**config.mk**
```make
export PLATFORM = asap7
export DESIGN_NAME = morse_key_sequencer_flat
export DESIGN_NICKNAME = d
export VERILOG_FILES = /design/src/rtl/morse_key_sequencer_pkg.sv /design/src/rtl/morse_key_sequencer_if.sv /design/src/rtl/morse_key_sequencer_timer.sv /design/src/rtl/morse_key_sequencer.sv /design/src/flat_wrapper.sv
export SDC_FILE = /design/constraint.sdc
export NUM_CORES = 1
export LEC_CHECK = 0
export ABC_AREA = 1
export BUFFER_PORTS_ARGS = -buffer_cell BUFx2_ASAP7_75t_R
export CAP_MARGIN = 5
export CELL_PAD_IN_SITES_DETAIL_PLACEMENT = 0
export CELL_PAD_IN_SITES_GLOBAL_PLACEMENT = 1
export CORE_ASPECT_RATIO = 0.9
export CORE_MARGIN = 1
export CORE_UTILIZATION = 45
export CORNER = BC
export CTS_CLUSTER_DIAMETER = 20
export DETAILED_ROUTE_END_ITERATION = 16
export HOLD_SLACK_MARGIN = 10.0
export PLACE_DENSITY = 0.77
export SKIP_CTS_REPAIR_TIMING = 1
export SLEW_MARGIN = 30
export SYNTH_ARGS = -nofsm -noshare
export SYNTH_HDL_FRONTEND = slang
export SYNTH_SLANG_ARGS = --single-unit
```
**constraint.sdc**
```tcl
# times in ps, capacitances in fF
create_clock -name clk -period 225 [get_ports clk]
set_clock_uncertainty 20 [all_clocks]
set_input_delay 0 -clock clk [delete_from_list [all_inputs] [get_ports clk]]
set_output_delay 0 -clock clk [all_outputs]
set_load 2 [all_outputs]
```
**src/rtl/morse_key_sequencer_pkg.sv**
```systemverilog
// Shared key codes, FSM state encoding and sizing helpers for the Morse key sequencer.
package morse_key_sequencer_pkg;

    localparam logic [3:0] KEY_DOT    = 4'd1;
    localparam logic [3:0] KEY_DASH   = 4'd2;
    localparam logic [3:0] KEY_BKSP   = 4'd3;
    localparam logic [3:0] KEY_COMMIT = 4'd4;

    localparam int MAX_LEN = 5;

    typedef enum logic [1:0] {
        ST_IDLE   = 2'd0,
        ST_TONE   = 2'd1,
        ST_GAP    = 2'd2,
        ST_COMMIT = 2'd3
    } state_t;

    function automatic int max3(input int a, input int b, input int c);
        int m;
        m = (a > b) ? a : b;
        return (m > c) ? m : c;
    endfunction

endpackage

```
**src/rtl/morse_key_sequencer_if.sv**
```systemverilog
// Keypad strobe, piezo/preview status and decoder valid/ready bundle.
interface morse_key_sequencer_if;

    logic [3:0] key_val;
    logic       key_trig;
    logic       tone_on;
    logic       busy;
    logic [2:0] sym_len;
    logic       code_valid;
    logic       code_ready;
    logic [4:0] code_bits;
    logic [2:0] code_len;
    logic       code_err;

    modport master (
        output key_val, key_trig, code_ready,
        input  tone_on, busy, sym_len, code_valid, code_bits, code_len, code_err
    );

    modport slave (
        input  key_val, key_trig, code_ready,
        output tone_on, busy, sym_len, code_valid, code_bits, code_len, code_err
    );

endinterface

```
**src/rtl/morse_key_sequencer_timer.sv**
```systemverilog
// Loadable down-counter that stops at zero; shared by the tone and gap phases.
module morse_key_sequencer_timer #(
    parameter int W = 8
) (
    input  logic         clk,
    input  logic         rst_n,
    input  logic         i_load,
    input  logic [W-1:0] i_value,
    output logic         o_zero
);

    logic [W-1:0] r_value;

    always_ff @(posedge clk or negedge rst_n) begin
        if (!rst_n) begin
            r_value <= '0;
        end else if (i_load) begin
            r_value <= i_value;
        end else if (r_value != '0) begin
            r_value <= r_value - W'(1);
        end
    end

    assign o_zero = (r_value == '0);

endmodule

```
**src/rtl/morse_key_sequencer.sv**
```systemverilog
// Keypad front end: edge-detects keys, times element tones, buffers up to MAX_LEN
// elements and hands the finished symbol to the decoder over valid/ready.
module morse_key_sequencer
    import morse_key_sequencer_pkg::*;
#(
    parameter int TONE_DOT_CYCLES  = 500_000,
    parameter int TONE_DASH_CYCLES = 1_500_000,
    parameter int GAP_CYCLES       = 2_000_000
) (
    input  logic                 clk,
    input  logic                 rst_n,
    morse_key_sequencer_if.slave bus
);

    localparam int TIMER_W = $clog2(max3(TONE_DOT_CYCLES, TONE_DASH_CYCLES, GAP_CYCLES) + 1);
    // Timer is loaded with N-1 so that the phase lasts exactly N cycles.
    localparam logic [TIMER_W-1:0] DOT_LOAD  = TIMER_W'(TONE_DOT_CYCLES - 1);
    localparam logic [TIMER_W-1:0] DASH_LOAD = TIMER_W'(TONE_DASH_CYCLES - 1);
    localparam logic [TIMER_W-1:0] GAP_LOAD  = TIMER_W'(GAP_CYCLES - 1);

    state_t       r_state;
    logic         r_trig_q, r_key_evt;
    logic [3:0]   r_key_code;
    logic [4:0]   r_bits;
    logic [2:0]   r_len;
    logic         r_ovf;
    logic         r_tone_on, r_busy, r_code_valid, r_code_err;
    logic [4:0]   r_code_bits;
    logic [2:0]   r_code_len;

    logic               w_is_elem, w_is_dash, w_is_bksp, w_is_commit;
    logic               w_load, w_timer_zero;
    logic [TIMER_W-1:0] w_load_val;
    logic [4:0]         w_app_bits, w_bksp_bits;
    logic [2:0]         w_app_len;
    logic               w_app_ovf;

    assign w_is_dash   = (r_key_code == KEY_DASH);
    assign w_is_elem   = r_key_evt && ((r_key_code == KEY_DOT) || w_is_dash);
    assign w_is_bksp   = r_key_evt && (r_key_code == KEY_BKSP);
    assign w_is_commit = r_key_evt && (r_key_code == KEY_COMMIT);
    assign w_bksp_bits = r_bits & ~(5'd1 << (r_len - 3'd1));

    always_comb begin
        w_app_bits = r_bits;
        w_app_len  = r_len;
        w_app_ovf  = r_ovf;
        if (r_len == 3'(MAX_LEN)) begin
            w_app_ovf = 1'b1;
        end else begin
            w_app_bits = r_bits | (5'(w_is_dash) << r_len);
            w_app_len  = r_len + 3'd1;
        end
    end

    always_comb begin
        w_load     = 1'b0;
        w_load_val = GAP_LOAD;
        case (r_state)
            ST_IDLE, ST_GAP: begin
                if (w_is_elem) begin
                    w_load     = 1'b1;
                    w_load_val = w_is_dash ? DASH_LOAD : DOT_LOAD;
                end else if (r_state == ST_GAP && w_is_bksp && r_len > 3'd1) begin
                    w_load = 1'b1;
                end
            end
            ST_TONE: w_load = w_timer_zero;
            default: w_load = 1'b0;
        endcase
    end

    morse_key_sequencer_timer #(.W(TIMER_W)) u_timer (
        .clk     (clk),
        .rst_n   (rst_n),
        .i_load  (w_load),
        .i_value (w_load_val),
        .o_zero  (w_timer_zero)
    );

    always_ff @(posedge clk or negedge rst_n) begin
        if (!rst_n) begin
            r_state      <= ST_IDLE;
            r_trig_q     <= 1'b0;
            r_key_evt    <= 1'b0;
            r_key_code   <= '0;
            r_bits       <= '0;
            r_len        <= '0;
            r_ovf        <= 1'b0;
            r_tone_on    <= 1'b0;
            r_busy       <= 1'b0;
            r_code_valid <= 1'b0;
            r_code_bits  <= '0;
            r_code_len   <= '0;
            r_code_err   <= 1'b0;
        end else begin
            r_trig_q   <= bus.key_trig;
            r_key_evt  <= bus.key_trig & ~r_trig_q;
            r_key_code <= bus.key_val;
            case (r_state)
                ST_IDLE: begin
                    if (w_is_elem) begin
                        r_bits    <= w_app_bits;
                        r_len     <= w_app_len;
                        r_ovf     <= w_app_ovf;
                        r_tone_on <= 1'b1;
                        r_busy    <= 1'b1;
                        r_state   <= ST_TONE;
                    end else if (w_is_commit) begin
                        r_code_bits  <= r_bits;
                        r_code_len   <= r_len;
                        r_code_err   <= r_ovf;
                        r_code_valid <= 1'b1;
                        r_busy       <= 1'b1;
                        r_state      <= ST_COMMIT;
                    end
                end
                ST_TONE: begin
                    if (w_timer_zero) begin
                        r_tone_on <= 1'b0;
                        r_busy    <= 1'b0;
                        r_state   <= ST_GAP;
                    end
                end
                ST_GAP: begin
                    // A new element beats gap expiry in the same cycle.
                    if (w_is_elem) begin
                        r_bits    <= w_app_bits;
                        r_len     <= w_app_len;
                        r_ovf     <= w_app_ovf;
                        r_tone_on <= 1'b1;
                        r_busy    <= 1'b1;
                        r_state   <= ST_TONE;
                    end else if (w_is_bksp) begin
                        r_bits <= w_bksp_bits;
                        r_len  <= r_len - 3'd1;
                        if (r_len == 3'd1) r_state <= ST_IDLE;
                    end else if (w_is_commit || w_timer_zero) begin
                        r_code_bits  <= r_bits;
                        r_code_len   <= r_len;
                        r_code_err   <= r_ovf;
                        r_code_valid <= 1'b1;
                        r_busy       <= 1'b1;
                        r_state      <= ST_COMMIT;
                    end
                end
                ST_COMMIT: begin
                    if (r_code_valid && bus.code_ready) begin
                        r_code_valid <= 1'b0;
                        r_busy       <= 1'b0;
                        r_bits       <= '0;
                        r_len        <= '0;
                        r_ovf        <= 1'b0;
                        r_state      <= ST_IDLE;
                    end
                end
                default: r_state <= ST_IDLE;
            endcase
        end
    end

    assign bus.tone_on    = r_tone_on;
    assign bus.busy       = r_busy;
    assign bus.sym_len    = r_len;
    assign bus.code_valid = r_code_valid;
    assign bus.code_bits  = r_code_bits;
    assign bus.code_len   = r_code_len;
    assign bus.code_err   = r_code_err;

endmodule

```
**src/flat_wrapper.sv**
```systemverilog
// flat-port wrapper written by rule: the top's interface ports become plain ports
module morse_key_sequencer_flat import morse_key_sequencer_pkg::*;
#(
    parameter int TONE_DOT_CYCLES  = 500_000,
    parameter int TONE_DASH_CYCLES = 1_500_000,
    parameter int GAP_CYCLES       = 2_000_000
)
  (clk, rst_n, bus_key_val, bus_key_trig, bus_code_ready, bus_tone_on, bus_busy, bus_sym_len, bus_code_valid, bus_code_bits, bus_code_len, bus_code_err);
  morse_key_sequencer_if bus_i ();
  input  logic clk;
  input  logic rst_n;
  input wire logic [$bits(bus_i.key_val)-1:0] bus_key_val;
  input wire logic [$bits(bus_i.key_trig)-1:0] bus_key_trig;
  input wire logic [$bits(bus_i.code_ready)-1:0] bus_code_ready;
  output wire logic [$bits(bus_i.tone_on)-1:0] bus_tone_on;
  output wire logic [$bits(bus_i.busy)-1:0] bus_busy;
  output wire logic [$bits(bus_i.sym_len)-1:0] bus_sym_len;
  output wire logic [$bits(bus_i.code_valid)-1:0] bus_code_valid;
  output wire logic [$bits(bus_i.code_bits)-1:0] bus_code_bits;
  output wire logic [$bits(bus_i.code_len)-1:0] bus_code_len;
  output wire logic [$bits(bus_i.code_err)-1:0] bus_code_err;
  assign bus_i.key_val = bus_key_val;
  assign bus_i.key_trig = bus_key_trig;
  assign bus_i.code_ready = bus_code_ready;
  assign bus_tone_on = bus_i.tone_on;
  assign bus_busy = bus_i.busy;
  assign bus_sym_len = bus_i.sym_len;
  assign bus_code_valid = bus_i.code_valid;
  assign bus_code_bits = bus_i.code_bits;
  assign bus_code_len = bus_i.code_len;
  assign bus_code_err = bus_i.code_err;
  morse_key_sequencer #(.TONE_DOT_CYCLES(TONE_DOT_CYCLES), .TONE_DASH_CYCLES(TONE_DASH_CYCLES), .GAP_CYCLES(GAP_CYCLES)) u_core (.clk(clk), .rst_n(rst_n), .bus(bus_i));
endmodule
```
==> results of run 1 <==
through the flow:
step / cells / cell area (um2) / total power, uW
2_1_floorplan: 365 / 46.9 / 1280
3_3_place_gp: 483 / 53.0 / 1480
3_5_place_dp: 483 / 53.0 / 1480
4_1_cts: 491 / 53.7 / 1640
5_1_grt: 548 / 58.8 / 1810
6_report: 548 / 58.8 / 1750
worst max-delay path, stage by stage, from the launching register on:
cell and delay, ps:
DFFASRHQNx1 54, NAND2x2 15, NOR2x2 10, NAND2x2 14
NOR2x2 12, NAND2x2 12, OAI21x1 13, NOR2x2 16
INVx4 15, BUFx3 17, OAI21x1 8
how the worst max path moves through the flow:
stage / from / endpoint / cells past startpoint
floorplan: u_core.r_key_code[2]$_DFF_PN0_ / u_core.u_timer.r_value[16]$_DFFE_PN0P_ / 10
global placement: u_core.r_key_code[3]$_DFF_PN0_ / u_core.bus.code_bits[4]$_DFFE_PN0P_ / 8
detailed placement: u_core.r_key_code[3]$_DFF_PN0_ / u_core.bus.code_bits[3]$_DFFE_PN0P_ / 8
CTS: u_core.r_key_code[3]$_DFF_PN0_ / u_core.bus.code_bits[2]$_DFFE_PN0P_ / 8
global route: u_core.u_timer.r_value[10]$_DFFE_PN0P_ / u_core.u_timer.r_value[5]$_DFFE_PN0P_ / 9
finish: u_core.r_key_code[3]$_DFF_PN0_ / u_core.u_timer.r_value[5]$_DFFE_PN0P_ / 10
power groups by stage:
stage | Clock [uW] | Sequential (uW) | Combinational [uW]
6_report | 156 | 526 | 1060
5_1_grt | 167 | 534 | 1110
4_1_cts | 163 | 525 | 949
3_5_place_dp | 0 | 534 | 947
3_3_place_gp | 0 | 533 | 945
2_1_floorplan | 0 | 531 | 751
flip-flops by register name, indices dropped and copies added (netlist names):
register                count
u_core.r_ovf                1
u_core.bus.code_bits        5
u_core.bus.code_len         3
u_core.bus.tone_on          1
u_core.bus.code_valid       1
u_core.bus.sym_len          3
u_core.u_timer.r_value     21
u_core.bus.code_err         1
u_core.r_state              2
u_core.r_trig_q             1
u_core.r_bits               5
u_core.bus.busy             1
u_core.r_key_code           4
u_core.r_key_evt            1
layer usage:
layer  up-vias  part of all wire, %
M2        1775                   41
M5           0                  1.7
M4          20                  7.2
M7           -                    0
M3         126                   50
M1        1297                    -
M6           0                    0
synth_stat cells (all sizes together):
cell and n:
NOR3 1, OAI21 42, TIEHI 1, OR4 2, AO22 2, XOR2 8
NAND3 2, OR3 1, OA21 6, AOI22 2, OR2 3, AO21 16
NOR2 30, XNOR2 2, AOI211 1, AND4 3, INV 41, AND2 16
AOI21 25, BUF 11, AND3 15, DFFASRHQN 50, NAND2 36
area by class of cell:
class,count,area [um2]
tap,68,1.98
timing repair buffer,118,9.90
tie,50,2.19
sequential,50,19.0
inverter,41,1.87
fill,500,36.9
clock inverter,3,0.248
multi-input combinational,213,23.3
clock buffer,5,0.365
cell families after synthesis:
group | Yosys count | share of synthesized area [%]
AND/OR/NAND/NOR | 109 | 23.6
AO/OA/AOI/OAI | 94 | 23.7
buffers and inverters | 52 | 6.36
flip-flops | 50 | 42.6
XOR/XNOR | 10 | 3.61
other | 1 | 0.0984
==> metrics.yaml, run 1 <==
synth:
  synth_cells: 316
  synth_cell_types: 30
  synth_area_um2: 44.5
  ys_seq_area_share_pct: 42.6
  synthTopCellsByArea: "DFFASRHQNx1 (43%), OAI21x1 (11%), AOI21x1 (6.6%)"
  syn_area_per_cell_um2: 0.141
  synth_top_area_share_pct: 42.6
  ys.warnings.count: 1
  yosys.area.top_type: "DFFASRHQNx1"
  ys_ff_latch: 50
setup_path:
  timing.rr.start: "u_core.r_key_code[3]$_DFF_PN0_"
  r2r_cells: 10
  cp.arrival_ps: 234
  critPathLaunchType: "register"
  required_ps: 234
  critPathKind: "register to register"
  r2r_end: "u_core.u_timer.r_value[5]$_DFFE_PN0P_"
  crit_path_end_kind: "register"
  r2r_slack_ps: -0.4
  crit_fanout: 8
layout:
  num_antenna_cells: 0
  mostFrequentLayoutCells: "BUFx2 (72), DFFASRHQNx1 (50), TIEHIx1 (50)"
  area_delta_synth_final_pct: 32.2
  final_common_cell: "BUFx2"
  num-nets-final: 487
  drive_gt1_share_pct: 38.5
  final_util_pct: 61.5
routing:
  routedWlPerCell_um: 1.52
  wirelength_um: 834
  dr.pass1.iters: 4
  vias: 3218
  dr_wl_m4_um: 60
  ant_nets: 0
  m3WireLength_um: 418
  vias_per_cell: 5.87
  post-route-drc-count: 0
  wl_m2_um: 341
  drtIter0Drc: 61
sta:
  worst_pin_slew_ps: 198
  slew_viol_final: 0
  fin_crit_sh_pct: 100
  maxSlewHeadroom_pct: 38.1
  tns_ps: -0.369
  setup-violations-final: 1
  fmax_mhz: 4440
  holdWs_ps: -5.00
  fin_crit_ps: 225
  timing.final.ws_setup_ps: -0.369
  hold_viol_final: 7
  rsz0062_at_grt: "true"
die:
  die_x_um: 12.5
  die_h_um: 11.4
  num_io_pins: 23
  fp-row-count: 34
  initial_core_util_pct: 46.5
  die_area_um2: 143
  core_um2: 95.7
clocking:
  clk_latency_ps: 45
  cts_max_level: 2
  cts.sinks: 50
  clk_pin_slew_worst_paths_ps: 36
  cts_root_buf: "BUFx2"
  cts_tree: "done"
  cts_buffers: 5
  clk_path_buf_depth: 2
global_route:
  grt_max_degree: 51
  grt_pass1_wl_mm: 1.29
  grt_pass1_vias: 2729
  m4_usage_pct: 1.80
  overflow: 0
  gr-usage-m3_pct: 12.8
  grt_usage_pct: 6.94
  grt-busiest-layer: "M2"
  m2_usage_pct: 18.4
pwr:
  power.internal_uw: 981
  p_leak_uw: 0.0326
  pwr-share-clk_pct: 9.0
  worst_ir_drop_vdd_mv: 11.4
  powerDensity_mw_per_mm2: 29700
  p_sw_share_pct: 43.8
  p_sw_uw: 766
  comb_power_share_pct: 60.9
  p_seq_share_pct: 30.1
worst_hold_path:
  hold_path.class: "primary input to asynchronous set/reset pin"
outcome:
  violations: "hold timing, setup timing"
  status: "complete, but fails checks"
place:
  dp_hpwl_um: 600
  gp_congestion: 0.551
  pre_cts_slack_ps: 5.05
  portBuffers: 22
flow_run:
  drv_cap: 0
Power figures use the tool's default switching activity.
==> inputs of run 2 (changes only) <==
SYNTH_HIERARCHICAL = 1   (was unset)
SYNTH_MINIMUM_KEEP_SIZE = 0   (was unset)
==> run 2 against run 1 <==
  * Sequential power shrank 57%
  * Highest routed layer unchanged
  * Sequential share of layout area shrank 6.0 points
  * Non-clock buffer count is 44 higher
  * The flow finishes with violations (setup timing)
  * Largest power group is now sequential cells
  * Worst setup slack lost 48 ps
==> metrics.yaml, run 2 <==
outcome:
  status: "complete, but fails checks"  # unchanged
  violations: "setup timing"  # was hold timing, setup timing
global_route:
  gr-usage-m3_pct: 14.4  # was 12.8%
  m2_usage_pct: 19.5  # was 18.4%
  grt_pass1_vias: 3470  # was 2729
  grt_usage_pct: 7.71  # was 6.94%
  overflow: 0  # unchanged
  grt_max_degree: 51  # unchanged
  grt-busiest-layer: "M2"  # unchanged
  grt_pass1_wl_mm: 1.61  # was 1.29 mm
  m4_usage_pct: 2.34  # was 1.80%
setup_path:
  cp.arrival_ps: 286  # was 234 ps
  crit_fanout: 10  # was 8
  r2r_slack_ps: -48  # was -0.4 ps
  r2r_cells: 11  # was 10
  required_ps: 238  # was 234 ps
  timing.rr.start: "u_core/u_timer/r_value[5]$_DFFE_PN0P_"  # was u_core.r_key_code[3]$_DFF_PN0_
  r2r_end: "u_core/u_timer/r_value[19]$_DFFE_PN0P_"  # was u_core.u_timer.r_value[5]$_DFFE_PN0P_
  critPathLaunchType: "register"  # unchanged
  critPathKind: "register to register"  # unchanged
  crit_path_end_kind: "register"  # unchanged
pwr:
  powerDensity_mw_per_mm2: 6390  # was 29700 mW/mm2
  p_leak_uw: 0.0494  # was 0.0326 uW
  worst_ir_drop_vdd_mv: 5.31  # was 11.4 mV
layout:
  drive_gt1_share_pct: 38.8  # was 38.5%
  final_common_cell: "BUFx3"  # was BUFx2
  mostFrequentLayoutCells: "BUFx3 (80), BUFx2 (67), NAND2x1 (62)"  # was BUFx2 (72), DFFASRHQNx1 (50), TIEHIx1 (50)
  num-nets-final: 616  # was 487
  regMostFlops: "u_core/u_timer/r_value"  # was u_core.u_timer.r_value
  largest_reg_flops: 21  # unchanged
  area_delta_synth_final_pct: 38.4  # was 32.2%
  num_antenna_cells: 0  # unchanged
synth:
  synth_common_cells: "NAND2x1 (69), INVx1 (53), OAI21x1 (52)"  # was DFFASRHQNx1 (50), OAI21x1 (42), INVx1 (39)
  synthArstFlopShare_pct: 100  # unchanged
  ys.warnings.count: 34  # was 1
  yosys.area.top_type: "DFFASRHQNx1"  # unchanged
  synth_cell_types: 32  # was 30
  ys_ff_latch: 50  # unchanged
  syn_area_per_cell_um2: 0.134  # was 0.141 um2
  synth_flop_cell: "DFFASRHQNx1"  # unchanged
  synthTopCellsByArea: "DFFASRHQNx1 (36%), OAI21x1 (12%), NAND2x1 (12%)"  # was DFFASRHQNx1 (43%), OAI21x1 (11%), AOI21x1 (6.6%)
  synth_area_um2: 52.1  # was 44.5 um2
  ys_seq_area_share_pct: 36.4  # was 42.6%
  synth_top_area_share_pct: 36.4  # was 42.6%
  synth_cells: 390  # was 316
  synth_most_common_cell: "NAND2x1"  # was DFFASRHQNx1
routing:
  ant_nets: 0  # unchanged
  routedWlPerCell_um: 1.56  # was 1.52 um
  post-route-drc-count: 0  # unchanged
  vias_per_cell: 5.91  # was 5.87
  wirelength_mm: 1.07  # was 834 um
  drtIter0Drc: 35  # was 61
  vias: 4034  # was 3218
  dr.pass1.iters: 6  # was 4
die:
  fp-row-count: 37  # was 34
  die_h_um: 12.2  # was 11.4 um
  num_io_pins: 23  # unchanged
  initial_core_util_pct: 46.2  # was 46.5%
  core_um2: 113  # was 95.7 um2
  die_x_um: 13.3  # was 12.5 um
  die_area_um2: 163  # was 143 um2
sta:
  slew_viol_final: 0  # unchanged
  fin_crit_sh_pct: 121  # was 100%
  tns_ps: -1292  # was -0.369 ps
  maxSlewHeadroom_pct: 42.3  # was 38.1%
  fmax_mhz: 3660  # was 4440 MHz
  fin_crit_ps: 273  # was 225 ps
  timing.final.ws_setup_ps: -47.9  # was -0.369 ps
  worst_pin_slew_ps: 185  # was 198 ps
  hold_viol_final: 0  # was 7
  holdWs_ps: 5.80  # was -5.00 ps
  rsz0062_at_grt: "true"  # unchanged
  setup-violations-final: 35  # was 1
worst_hold_path:
  hold_path.class: "primary input to asynchronous set/reset pin"  # unchanged
place:
  dp_hpwl_um: 764  # was 600 um
  gp_congestion: 0.538  # was 0.551
  portBuffers: 22  # unchanged
clocking:
  cts_root_buf: "BUFx4"  # was BUFx2
  cts_buffers: 5  # unchanged
  clk_pin_slew_worst_paths_ps: 23  # was 36 ps
  cts_max_level: 2  # unchanged
  cts.sinks: 50  # unchanged
  cts_tree: "done"  # unchanged
  clk_path_buf_depth: 2  # unchanged
  clk_latency_ps: 47  # was 45 ps
flow_run:
  drv_cap: 0  # unchanged
-- run 2: cells by family (layout without fill, tap and decap cells) --
group | after synthesis | after routing | synth area share, %
compound gates | 90 | 90 | 19.5
flops | 50 | 50 | 36.4
other cells | 3 | 61 | 0.252
simple gates | 164 | 166 | 32.9
xor+xnor | 13 | 13 | 4.00
buf+inv | 70 | 229 | 6.96
-- run 2: worst max-delay path by stage --
stage / endpoint / slack, ps / cells past startpoint / startpoint
finish: u_core/u_timer/r_value[19]$_DFFE_PN0P_ / -48 / 11 / u_core/u_timer/r_value[5]$_DFFE_PN0P_
global route: u_core/u_timer/r_value[19]$_DFFE_PN0P_ / -54 / 11 / u_core/u_timer/r_value[5]$_DFFE_PN0P_
CTS: u_core/u_timer/r_value[0]$_DFFE_PN0P_ / -51 / 12 / u_core/u_timer/r_value[10]$_DFFE_PN0P_
detailed placement: u_core/u_timer/r_value[0]$_DFFE_PN0P_ / -46 / 12 / u_core/u_timer/r_value[10]$_DFFE_PN0P_
global placement: u_core/u_timer/r_value[15]$_DFFE_PN0P_ / -42 / 12 / u_core/u_timer/r_value[10]$_DFFE_PN0P_
floorplan: u_core/u_timer/r_value[4]$_DFFE_PN0P_ / -72 / 11 / u_core/u_timer/r_value[0]$_DFFE_PN0P_
-- run 2: cell type report --
type / instances / area (um2)
well taps: 74 / 2.16
tie cells: 61 / 2.67
inverters: 59 / 2.77
flip-flops and latches: 50 / 19.0
fillers: 620 / 40.6
clock buffers: 5 / 0.510
repair buffers: 162 / 14.3
multi-input cells: 269 / 30.6
clock inverters: 3 / 0.248
-- run 2: metrics by stage --
stage | worst slack (ps) | total power (uW) | std cells | util (%) | area, um2
3_3_place_gp | -42.2 | 266 | 611 | 57.9 | 65.3
3_5_place_dp | -46.5 | 266 | 611 | 57.9 | 65.3
2_1_floorplan | -72.0 | 251 | 448 | - | 55.4
6_report | -47.9 | 461 | 683 | 64.0 | 72.2
4_1_cts | -50.8 | 446 | 619 | 58.6 | 66.1
5_1_grt | -53.8 | 477 | 683 | 64.0 | 72.2
-- run 2: routing by layer --
layer / wire (um) / vias up / share of wire, %
M1: - / 1600 / -
M4: 84 / 22 / 7.9
M6: 0 / 0 / 0
M7: 0 / - / 0
M5: 18 / 0 / 1.7
M2: 454 / 2256 / 43
M3: 510 / 156 / 48
-- run 2: report_power, final --
part	internal [uW]	switching (uW)
clock network	62.6	122
logic	21.7	31.2
registers	222	1.65
-- run 2: critical path: stages, from the launching register on --
cell and delay [ps]:
DFFASRHQNx1 49, NAND2x1 21, NOR2x2 13, NAND2x2 12, NOR2x2 13, NAND3x2 12
INVx2 9, AND3x1 15, AO221x2 36, INVx4 17, NAND2x2 19, OAI21x1 15
==> inputs of run 3 (changes only) <==
ABC_AREA = unset   (was 1)
PLACE_DENSITY = 0.76   (was 0.77)
==> run 3 against run 2 <==
  * The run still ends with setup timing unresolved
  * Wire length is 13% lower
  * Register-to-register slack better by 13 ps
  * Final cell count is 19% lower
  * Global-route usage is 0.37 points lower
  * Sequential share of layout area is 5.4 points higher
  * Worst hold slack better by 4.5 ps
  * Sequential power is 140% higher
==> metrics.yaml, run 3 <==
layout:
  area_delta_synth_final_pct: 34.1  # was 38.4%
  n_fill_cell: 521  # was 620
  multi_input_area_um2: 21.9  # was 30.6 um2
  mostFrequentLayoutCells: "BUFx2 (71), BUFx3 (66), TIEHIx1 (58)"  # was BUFx3 (80), BUFx2 (67), NAND2x1 (62)
  final_common_cell: "BUFx2"  # was BUFx3
  regMostFlops: "u_core/u_timer/r_value"  # unchanged
  largest_reg_flops: 21  # unchanged
  drive_gt1_share_pct: 43.7  # was 38.8%
  num_antenna_cells: 0  # unchanged
  layout.cells.non_filler: 551  # was 683
  num-nets-final: 490  # was 616
  seq_area_um2: 19.0  # unchanged
place:
  pre_cts_slack_ps: -38.3  # was -46.5 ps
  gp_congestion: 0.554  # was 0.538
  dp_hpwl_um: 637  # was 764 um
  dp_cells: 486  # was 611
  portBuffers: 22  # unchanged
sta:
  rsz0062_at_grt: "true"  # unchanged
  slew_viol_final: 0  # unchanged
  hold_viol_final: 0  # unchanged
  fin_crit_ps: 260  # was 273 ps
  holdWs_ps: 10.3  # was 5.80 ps
  setup-violations-final: 35  # unchanged
  tns_ps: -1000  # was -1292 ps
  worst_pin_slew_ps: 171  # was 185 ps
  maxSlewHeadroom_pct: 46.5  # was 42.3%
  timing.final.ws_setup_ps: -34.9  # was -47.9 ps
  fmax_mhz: 3850  # was 3660 MHz
  fin_crit_sh_pct: 115  # was 121%
die:
  core_um2: 95.7  # was 113 um2
  num_io_pins: 23  # unchanged
  die_area_um2: 143  # was 163 um2
  initial_core_util_pct: 46.6  # was 46.2%
  die_x_um: 12.5  # was 13.3 um
  die_h_um: 11.4  # was 12.2 um
  fp-row-count: 34  # was 37
worst_hold_path:
  min_from: "bus_code_ready"
  hold_path.class: "primary input to register"  # was primary input to asynchronous set/reset pin
  whs_endpoint: "u_core/r_state[0]$_DFFE_PN0P_"
  hold_depth: 8
synth:
  syn_area_per_cell_um2: 0.150  # was 0.134 um2
  synth_common_cells: "DFFASRHQNx1 (50), INVx1 (32), NAND2x1 (20)"  # was NAND2x1 (69), INVx1 (53), OAI21x1 (52)
  yosys.area.top_type: "DFFASRHQNx1"  # unchanged
  ys.warnings.count: 34  # unchanged
  synthTopCellsByArea: "DFFASRHQNx1 (42%), NAND2x1 (3.9%), AO21x1 (3.3%)"  # was DFFASRHQNx1 (36%), OAI21x1 (12%), NAND2x1 (12%)
  synth_most_common_cell: "DFFASRHQNx1"  # was NAND2x1
  synth_area_um2: 44.6  # was 52.1 um2
  synth_top_area_share_pct: 42.5  # was 36.4%
  synth_cells: 297  # was 390
  ys_ff_latch: 50  # unchanged
  ys_seq_area_share_pct: 42.5  # was 36.4%
  synth_flop_cell: "DFFASRHQNx1"  # unchanged
  synth_cell_types: 43  # was 32
  synthArstFlopShare_pct: 100  # unchanged
clocking:
  clk_latency_ps: 44  # was 47 ps
  cts.sinks: 50  # unchanged
  cts_max_level: 2  # unchanged
  clk_pin_slew_worst_paths_ps: 36  # was 23 ps
  cts_tree: "done"  # unchanged
  clk_path_buf_depth: 2  # unchanged
  cts_root_buf: "BUFx2"  # was BUFx4
  cts_buffers: 5  # unchanged
global_route:
  grt_usage_pct: 7.34  # was 7.71%
  grt_max_degree: 51  # unchanged
  overflow: 0  # unchanged
  grt_pass1_wl_mm: 1.36  # was 1.61 mm
  grt_pass1_vias: 2826  # was 3470
outcome:
  violations: "setup timing"  # unchanged
  status: "complete, but fails checks"  # unchanged
pwr:
  p_seq_share_pct: 29.9  # was 48.5%
  comb_power_share_pct: 58.8  # was 11.5%
  power_uw: 1820  # was 461 uW
  power.internal_uw: 1130  # was 306 uW
  worst_ir_drop_vdd_mv: 9.48  # was 5.31 mV
  p_leak_uw: 0.0327  # was 0.0494 uW
  p_sw_uw: 688  # was 155 uW
  pwr-share-clk_pct: 11.3  # was 40.0%
  powerDensity_mw_per_mm2: 30400  # was 6390 mW/mm2
  p_sw_share_pct: 37.9  # was 33.6%
setup_path:
  crit_path_end_kind: "register"  # unchanged
  timing.rr.start: "u_core/u_timer/r_value[13]$_DFFE_PN0P_"  # was u_core/u_timer/r_value[5]$_DFFE_PN0P_
  path_cells: "AND4x2, AND4x1, AND4x1, AND3x1, OR3x1, BUFx6f, BUFx4f, AO32x1"  # was NAND2x1, NOR2x2, NAND2x2, NOR2x2, NAND3x2, INVx2, AND3x1, AO221x2, INVx4, NAND2x2, OAI21x1
  required_ps: 234  # was 238 ps
  critPathLaunchType: "register"  # unchanged
  cp.arrival_ps: 269  # was 286 ps
  r2r_slack_ps: -35  # was -48 ps
  crit_fanout: 8  # was 10
  crit_slowest_cell: "DFFASRHQNx1"  # unchanged
  critPathKind: "register to register"  # unchanged
  cp_common_cell: "AND4x1"
  r2r_end: "u_core/u_timer/r_value[15]$_DFFE_PN0P_"  # was u_core/u_timer/r_value[19]$_DFFE_PN0P_
  cp_slowest_stage_delay_ps: 50  # was 49 ps
  r2r_cells: 8  # was 11
routing:
  ant_nets: 0  # unchanged
  wirelength_um: 932  # was 1.07 mm
  vias_per_cell: 6.34  # was 5.91
  dr.pass1.iters: 6  # unchanged
  routedWlPerCell_um: 1.69  # was 1.56 um
  vias: 3494  # was 4034
  drtIter0Drc: 100  # was 35
  post-route-drc-count: 0  # unchanged
flow_run:
  drv_cap: 0  # unchanged
run 3: changes by cell type in the layout (fill, tap and decap cells not counted), moves of 7 or more:
| cell | change |
|---|---|
| OAI21x1 | -44 |
| NAND2x1 | -43 |
| NOR2x1 | -31 |
| INVx1 | -22 |
| BUFx3 | -14 |
| NAND2x2 | -13 |
| AND4x1 | +11 |
| AOI21x1 | -11 |
| AO32x1 | +10 |
| NAND3x1 | -10 |
| NOR2x2 | -9 |
| OR3x1 | +9 |
| AO21x1 | +7 |
| AO22x2 | +7 |
run 3: routing by layer:
metal	track usage [%]	up-vias	wire length, um
M1	-	1363	-
M2	18.6	1938	379
M3	14.2	174	463
M4	1.91	19	72
M5	1.25	0	16
M6	0	0	0
M7	0	-	0
run 3: worst max path at each step:
| stage | from | end | slack [ps] | depth (start not counted) |
|---|---|---|---|---|
| 6_report | u_core/u_timer/r_value[13]$_DFFE_PN0P_ | u_core/u_timer/r_value[15]$_DFFE_PN0P_ | -35 | 8 |
| 5_1_grt | u_core/u_timer/r_value[13]$_DFFE_PN0P_ | u_core/u_timer/r_value[15]$_DFFE_PN0P_ | -40 | 8 |
| 3_3_place_gp | u_core/u_timer/r_value[12]$_DFFE_PN0P_ | u_core/u_timer/r_value[10]$_DFFE_PN0P_ | -34 | 8 |
| 2_1_floorplan | u_core/u_timer/r_value[10]$_DFFE_PN0P_ | u_core/bus.code_valid$_DFFE_PN0P_ | -43 | 8 |
| 4_1_cts | u_core/u_timer/r_value[12]$_DFFE_PN0P_ | u_core/u_timer/r_value[11]$_DFFE_PN0P_ | -42 | 8 |
| 3_5_place_dp | u_core/u_timer/r_value[12]$_DFFE_PN0P_ | u_core/u_timer/r_value[11]$_DFFE_PN0P_ | -38 | 8 |
run 3: per-stage QoR:
step	area, um2	utilization, %
CTS	55.1	57.6
detailed placement	54.2	56.7
finish	59.8	62.5
floorplan	47.5	-
global route	59.8	62.5
global placement	54.2	56.7
run 3: cell type report:
type / count / share of cell area (%)
sequential: 50 / 31.7
clock buffer: 7 / 1.39
clock inverter: 1 / 0.122
tap: 68 / 3.32
tie: 61 / 4.46
multi-input combinational: 190 / 36.7
inverter: 34 / 2.75
timing repair buffer: 140 / 19.6
run 3: logic make-up (layout without fill, tap and decap cells):
family / count (synthesis) / count (layout) / share of synthesized area [%]
AO/OA/AOI/OAI: 82 / 83 / 22.4
other: 3 / 61 / 0.294
flip-flops: 50 / 50 / 42.5
AND/OR/NAND/NOR: 94 / 94 / 21.4
XOR/XNOR: 13 / 13 / 4.71
buffers and inverters: 55 / 182 / 8.66
run 3: power groups by stage:
stage | Sequential, uW | Combinational, uW | Clock, uW
2_1_floorplan | 573 | 736 | 0
3_3_place_gp | 552 | 1020 | 0
3_5_place_dp | 553 | 1020 | 0
4_1_cts | 544 | 1020 | 209
5_1_grt | 550 | 1120 | 214
6_report | 543 | 1070 | 205
run 3: critical path, delay by kind of cell (launching register included):
kind / cells / cell delay [ps]
flip-flops: 1 / 50
AO/OA/AOI/OAI: 1 / 17
buffers and inverters: 2 / 34
AND/OR/NAND/NOR: 5 / 123
